===== config.mk =====
export PLATFORM = asap7
export DESIGN_NAME = dct_transpose_buf
export DESIGN_NICKNAME = d
export VERILOG_FILES = /design/src/rtl/dct_transpose_buf.sv
export SDC_FILE = /design/constraint.sdc
export NUM_CORES = 2
export LEC_CHECK = 0
export ABC_AREA = 1
export CELL_PAD_IN_SITES_DETAIL_PLACEMENT = 0
export CELL_PAD_IN_SITES_GLOBAL_PLACEMENT = 1
export CORE_ASPECT_RATIO = 0.9
export CORE_MARGIN = 1.2
export CORE_UTILIZATION = 45
export CORNER = TC
export DETAILED_ROUTE_END_ITERATION = 8
export DONT_BUFFER_PORTS = 1
export PLACE_DENSITY = 0.79
export SKIP_CTS_REPAIR_TIMING = 1
export SLEW_MARGIN = 20
export SYNTH_ARGS = -nofsm -noshare
export SYNTH_HDL_FRONTEND = slang
export SYNTH_SLANG_ARGS = --single-unit

===== constraint.sdc =====
# times in ps, capacitances in fF
create_clock -name clk -period 366 [get_ports clk]
set_clock_uncertainty 20 [all_clocks]
set_input_delay 73.2 -clock clk [delete_from_list [all_inputs] [get_ports clk]]
set_output_delay 73.2 -clock clk [all_outputs]
set_load 1 [all_outputs]

===== src/rtl/dct_transpose_buf.sv =====
// Ping-pong 8x8 transpose buffer: columns are written into one bank while the
// other bank is read back out as rows.
module dct_transpose_buf #(
    parameter int SIZE = 16
) (
    input  logic                        clk,
    input  logic                        rst,
    input  logic                        in_valid,
    output logic                        in_ready,
    input  logic signed [7:0][SIZE-1:0] data_in,
    output logic                        out_valid,
    input  logic                        out_ready,
    output logic signed [7:0][SIZE-1:0] data_out,
    output logic                        out_first,
    output logic                        out_last
);

    logic [SIZE-1:0] mem_r [2][8][8];  // [bank][row][col]
    logic [1:0]      full_r;
    logic            wb_r;
    logic            rb_r;
    logic [2:0]      wc_r;
    logic [2:0]      rc_r;

    logic            wr_fire_s;
    logic            rd_fire_s;
    logic            wr_last_s;
    logic            rd_last_s;
    logic [1:0]      full_set_s;
    logic [1:0]      full_clr_s;
    logic [1:0]      full_nxt_s;

    // Handshake status is decoded from flops only, never from the peer's valid/ready.
    assign in_ready  = ~full_r[wb_r];
    assign out_valid = full_r[rb_r];
    assign out_first = (rc_r == 3'd0);
    assign out_last  = (rc_r == 3'd7);

    assign wr_fire_s = in_valid & ~full_r[wb_r];
    assign rd_fire_s = out_ready & full_r[rb_r];
    assign wr_last_s = wr_fire_s & (wc_r == 3'd7);
    assign rd_last_s = rd_fire_s & (rc_r == 3'd7);

    // The write bank is never full and the read bank always is, so set and clear
    // can never target the same bank on one edge.
    assign full_set_s = wr_last_s ? (2'b01 << wb_r) : 2'b00;
    assign full_clr_s = rd_last_s ? (2'b01 << rb_r) : 2'b00;
    assign full_nxt_s = (full_r | full_set_s) & ~full_clr_s;

    // Bank/column/row pointers and bank full flags.
    always_ff @(posedge clk or negedge rst) begin
        if (!rst) begin
            full_r <= 2'b00;
            wb_r   <= 1'b0;
            rb_r   <= 1'b0;
            wc_r   <= 3'd0;
            rc_r   <= 3'd0;
        end else begin
            full_r <= full_nxt_s;
            wb_r   <= wb_r ^ wr_last_s;
            rb_r   <= rb_r ^ rd_last_s;
            if (wr_fire_s) begin
                wc_r <= wc_r + 3'd1;
            end
            if (rd_fire_s) begin
                rc_r <= rc_r + 3'd1;
            end
        end
    end

    // Coefficient storage: an accepted column lands in column wc of the write bank.
    always_ff @(posedge clk or negedge rst) begin
        if (!rst) begin
            for (int b = 0; b < 2; b++) begin
                for (int r = 0; r < 8; r++) begin
                    for (int c = 0; c < 8; c++) begin
                        mem_r[b][r][c] <= '0;
                    end
                end
            end
        end else if (wr_fire_s) begin
            for (int r = 0; r < 8; r++) begin
                mem_r[wb_r][r][wc_r] <= data_in[r];
            end
        end
    end

    // Row read mux straight off the storage registers.
    always_comb begin
        data_out = '0;
        for (int c = 0; c < 8; c++) begin
            data_out[c] = mem_r[rb_r][rc_r][c];
        end
    end

endmodule


-- After elaboration in Yosys (flattened, before gate mapping)
Cells that the tools add are included.
- flip-flop bits (word level): 2058
- input port bits: 132
- output and inout port bits: 132
- logic and storage cells: 202
- add/subtract/negate cells: 2
- magnitude comparators: 8
- equal/unequal tests: 2
- shift operators: 2
- muxes and demuxes: 38
- bitwise operators: 14
- reduce and logical (&&, ||, !) cells: 3
- operator list (kind ; number):
    bitwise mux 2048 bit ; 8
    demux 1024 bit (select 1 bit) ; 8
    two-way mux 1024 bit ; 4
    two-way mux 896 bit ; 1
    two-way mux 768 bit ; 1
    two-way mux 640 bit ; 1
    two-way mux 512 bit ; 1
    binary-select mux 128 bit (select 3 bit) ; 1
    two-way mux 128 bit ; 3
    two-way mux 384 bit ; 1
    two-way mux 256 bit ; 1
    demux 16 bit (select 3 bit) ; 1
    two-way mux 16 bit ; 1
    >= comparator 4 bit, second input constant ; 2
    NOT 3 -> 4 bit ; 2
    adder 3 x 1 -> 3 bit, second input constant ; 2
    == test 3 bit, second input constant ; 2
    bitwise AND 1 bit ; 4
    >= comparator 2 bit, second input constant ; 2
    < comparator 1 x 2 -> 1 bit, second input constant ; 2
    < comparator 4 x 1 -> 1 bit, second input constant ; 1
    two-way mux 1 bit ; 4
    two-way mux 2 bit ; 2
    NOT 1 -> 2 bit ; 2
    other kinds (9) ; 12

-- Depth between registers and ports, before layout
- depth after elaboration: 15
- mapped depth: 10
- mapped depth without buffers: 6

-- Worst setup path after synthesis
OpenSTA, ideal clock, no wires.
- path type: register to output
- start point: register rb_r
- end point: output data_out[0] (netlist name)
- data arrival time: 259.3 ps
- data required time: 272.8 ps
- setup slack: 13.5 ps
- stages on the path, launching flop included: 10
- path buffers: 3
- path through: DFFASRHQNx1 > INVx2 > BUFx2 > BUFx2 > BUFx2 > NAND2x1 > NAND3x1 > NAND2x1 > OAI21x1 > NAND2x1
- RTL lines (item ; RTL line ; text):
    from (decl) ; 21 ; logic rb_r;
    from (signal assigned) ; 61 ; rb_r <= rb_r ^ rd_last_s;
    to (decl) ; 13 ; output logic signed [7:0][SIZE-1:0] data_out,

==> results.txt <==
----------------------------------------------------
[Status]
  Result of the run ... finished, violations left
  Violated checks ... negative setup slack

[Worst setup path]
  CP peak stage delay ... between 70 and 80 ps
  CP Capture Type ... asynchronous set/reset pin
  Cell with the largest stage delay on the worst path ... BUFx24_ASAP7_75t_R
  Worst-path fanout max ... approximately 160
  Cell mode on critical path ... BUFx24_ASAP7_75t_R
  Worst Setup Start Kind ... input port
  Cells along the critical path ... BUFx2 -> BUFx2 -> BUFx2 -> BUFx2 -> BUFx2 -> BUFx2 -> BUFx24 -> BUFx24 -> BUFx24 -> BUFx24 -> BUFx24 -> BUFx24 -> BUFx24
  WS Path Type ... input port to asynchronous set/reset pin
  Arr. time, crit path ... slightly below 800 ps
  CP required ... slightly below 500 ps

[Placement]
  Placed wire-length estimate after detailed placement ... approximately 38,000 um
  Port buffer count ... 0
  Placement Cell Area ... 0.00194 mm2
  Routability-driven placement congestion ratio ... around 0.6
  Worst slack at placement ... -322 ps

[Routing]
  Pre-antenna DRT Iters ... 6
  Initial DRC Count ... 2,866
  Via/cell ratio ... 8.15
  Post-DRT Antenna Nets ... 0
  Final WL ... 55,200 um
  Post-detailed-route DRC marker count ... 0
  Routed length per placed instance ... approximately 3.5 um
  Vias post-DR ... 129k

[Floorplan]
  Floorplan die area ... roughly 0.0043 mm2
  Effective utilization at floorplan ... 0.453
  Number of primary I/O pins ... 264
  Die width ... 68.8 um
  Core footprint ... just under 0.004 mm2
  Die boundary height ... 62.1 um
  Cell Rows ... 220

[Timing]
  Post-route worst setup slack ... -285 ps
  Setup repair after global routing missed its margin ... yes
  Final cycle utilization of the critical path ... 1.78
  Tightest hold margin ... 5.62 ps
  Final hold violation count ... 0
  Endpoints failing setup ... 2,276
  Number of slew-limit violations in the final report ... 0
  Minimum clock period ... 651 ps
  Max Freq ... between 1500 and 2000 MHz
  Transition time at the pin with the least slew margin ... between 200 and 300 ps
  Remaining max-slew budget at the tightest pin ... 0.162
  Final-layout setup total negative slack ... -158,076 ps

[Power]
  Cell Pwr Density ... 20,000 mW/mm2
  VDD IR max ... 6.86 mV
  Cell leakage power ... between 1 and 1.5 uW

[Synth]
  Share of synthesized flip-flops with an asynchronous set or reset ... 1.00
  Top cell type's share of synthesized area ... 0.437
  Leading cell type by number of instances after synthesis ... NAND2x1_ASAP7_75t_R
  Cell area after technology mapping ... 0.00178 mm2
  Synth area leaders ... DFFASRHQNx1_ASAP7_75t_R, NAND2x1_ASAP7_75t_R, OAI21x1_ASAP7_75t_R
  Instance count of the mapped netlist ... approximately 12k
  Yosys top cell by area ... DFFASRHQNx1_ASAP7_75t_R
  Unique masters post-synth ... 23
  Most instantiated flip-flop cell in the synthesis netlist ... DFFASRHQNx1_ASAP7_75t_R
  Average footprint of a synthesized cell ... 0.143 um2
  Most frequent cells after synthesis ... NAND2x1_ASAP7_75t_R, OAI21x1_ASAP7_75t_R, DFFASRHQNx1_ASAP7_75t_R
  Number of warnings printed during yosys synthesis ... 1
  Sequential area share after synthesis ... 0.437
  Synthesis-stage register bit count ... around 2k

[Job]
  Max Cap Viol ... 0

[Global route]
  Combined global-route utilization of all metal layers ... 0.144
  Congestion Overflow GR ... 0
  Pin count of the biggest net entering global routing ... 214
  Number of global-route vias before repair ... 102k
  Wire length of the first global-routing pass ... 73,300 um

[Hold path]
  Class of the tightest hold or removal check ... input port to register

[Final layout]
  Area growth syn-to-layout ... 15.4%
  Area taken by flip-flops and latches ... a little under 800 um2
  Fill count ... between 20k and 25k
  Proportion of layout cells with a drive suffix above 1 ... 0.163
  Area used by multi-input combinational logic ... 870 um2
  Count of antenna diodes in the layout ... 0
  Final core utilization ... 0.523
  Final net count ... 15.3k
  Final Instance Area ... around 0.0021 mm2

[CTS]
  Insertion delay to the later sink of the worst-skew pair ... 131 ps
  Count of H-tree levels built during CTS ... 3
  Reg clk slew, reported paths ... roughly 19 ps
  TritonCTS clock tree ... built
  Root buffer selected by CTS ... BUFx16f_ASAP7_75t_R
  Total CTS buffers ... 120
  Max clock buf depth ... 4
  Sink count of the clock tree ... 2,058

----------------------------------------------------
==> flip-flops by register name, indices dropped and copies added, names as in the netlist <==
| register | cells |
|---|---|
| mem_r | 2048 |
| rc_r | 3 |
| wc_r | 3 |
| full_r | 2 |
| rb_r | 1 |
| wb_r | 1 |
==> area by class of cell <==
class,count,share of cell area
multi-input cells,8149,0.422
flip-flops and latches,2058,0.379
repair buffers,1566,0.0889
tie cells,2058,0.0437
clock buffers,189,0.0303
inverters,1168,0.0250
well taps,662,0.00937
clock inverters,31,0.00161
==> per-layer routing <==
layer	routed length (um)	GRT usage	share of wire
M7	0	0	0
M6	28	0.00147	0.00051
M5	1240	0.0283	0.023
M4	8900	0.0622	0.16
M3	26300	0.280	0.48
M2	18700	0.341	0.34
==> layout by cell type (no fill, tap or decap) <==
cell / Yosys / routed
AO21x1_ASAP7_75t_R: 259 / 258
INVx1_ASAP7_75t_R: 1165 / 1162
BUFx10_ASAP7_75t_R: 0 / 62
BUFx6f_ASAP7_75t_R: 48 / 473
BUFx3_ASAP7_75t_R: 192 / 473
INVx8_ASAP7_75t_R: 0 / 3
NAND2x1_ASAP7_75t_R: 3495 / 3464
OAI21x1_ASAP7_75t_R: 2417 / 2417
TIEHIx1_ASAP7_75t_R: 1 / 2058
BUFx2_ASAP7_75t_R: 811 / 510
INVx13_ASAP7_75t_R: 0 / 1
AO21x2_ASAP7_75t_R: 0 / 1
XOR2x2_ASAP7_75t_R: 4 / 4
INVx5_ASAP7_75t_R: 0 / 5
BUFx8_ASAP7_75t_R: 0 / 30
BUFx24_ASAP7_75t_R: 0 / 146
NOR2x1_ASAP7_75t_R: 269 / 267
INVx4_ASAP7_75t_R: 1 / 10
BUFx12f_ASAP7_75t_R: 4 / 17
OR2x2_ASAP7_75t_R: 7 / 7
AND3x1_ASAP7_75t_R: 6 / 6
AOI21x1_ASAP7_75t_R: 5 / 5
DFFASRHQNx1_ASAP7_75t_R: 2058 / 2058
OA21x2_ASAP7_75t_R: 641 / 641
INVx3_ASAP7_75t_R: 0 / 14
INVx2_ASAP7_75t_R: 2 / 1
CKINVDCx12_ASAP7_75t_R: 0 / 1
INVx6_ASAP7_75t_R: 0 / 1
NAND2x2_ASAP7_75t_R: 0 / 31
AND2x2_ASAP7_75t_R: 6 / 5
AND2x4_ASAP7_75t_R: 0 / 1
CKINVDCx5p33_ASAP7_75t_R: 0 / 1
NOR2x2_ASAP7_75t_R: 0 / 2
NAND3x1_ASAP7_75t_R: 1024 / 1024
BUFx16f_ASAP7_75t_R: 0 / 32
OR3x1_ASAP7_75t_R: 16 / 16
BUFx4f_ASAP7_75t_R: 10 / 12
==> report_power, final <==
group          total, uW  switching (uW)  internal [uW]
Combinational      21900           13700           8200
Clock               6350            2550           3810
Sequential         12900            2340          10600
Total              41200           18600          22600
==> worst paths after layout <==
path	from	to	slack (ps)	cells past startpoint
setup / recovery	rst	mem_r[658]	-285	13
hold / removal	data_in[41]	mem_r[697]	6	4
setup reg to reg	wb_r	mem_r[302]	-47	7
hold reg to reg	mem_r[1021]	mem_r[1021]	38	1
max in group clk	rb_r	data_out[41]	-221	10
min in group asynchronous	rst	mem_r[1401]	18	7
==> critical path, delay by kind of cell <==
kind	cells	cell delay, ps
buffers and inverters	13	442
==> metrics by stage <==
step                power [uW]  cells
floorplan                28900  14500
global placement         34200  15100
detailed placement       34300  15100
CTS                      40600  15300
global route             42400  15900
finish                   41200  15900
==> logic make-up after synthesis <==
kind of cell,share of synthesized area
AO/OA/AOI/OAI,0.208
XOR/XNOR,0.000360
buffers and inverters,0.0764
flip-flops,0.437
other,0.0000245
AND/OR/NAND/NOR,0.278
(Power assumes the default switching activity.)
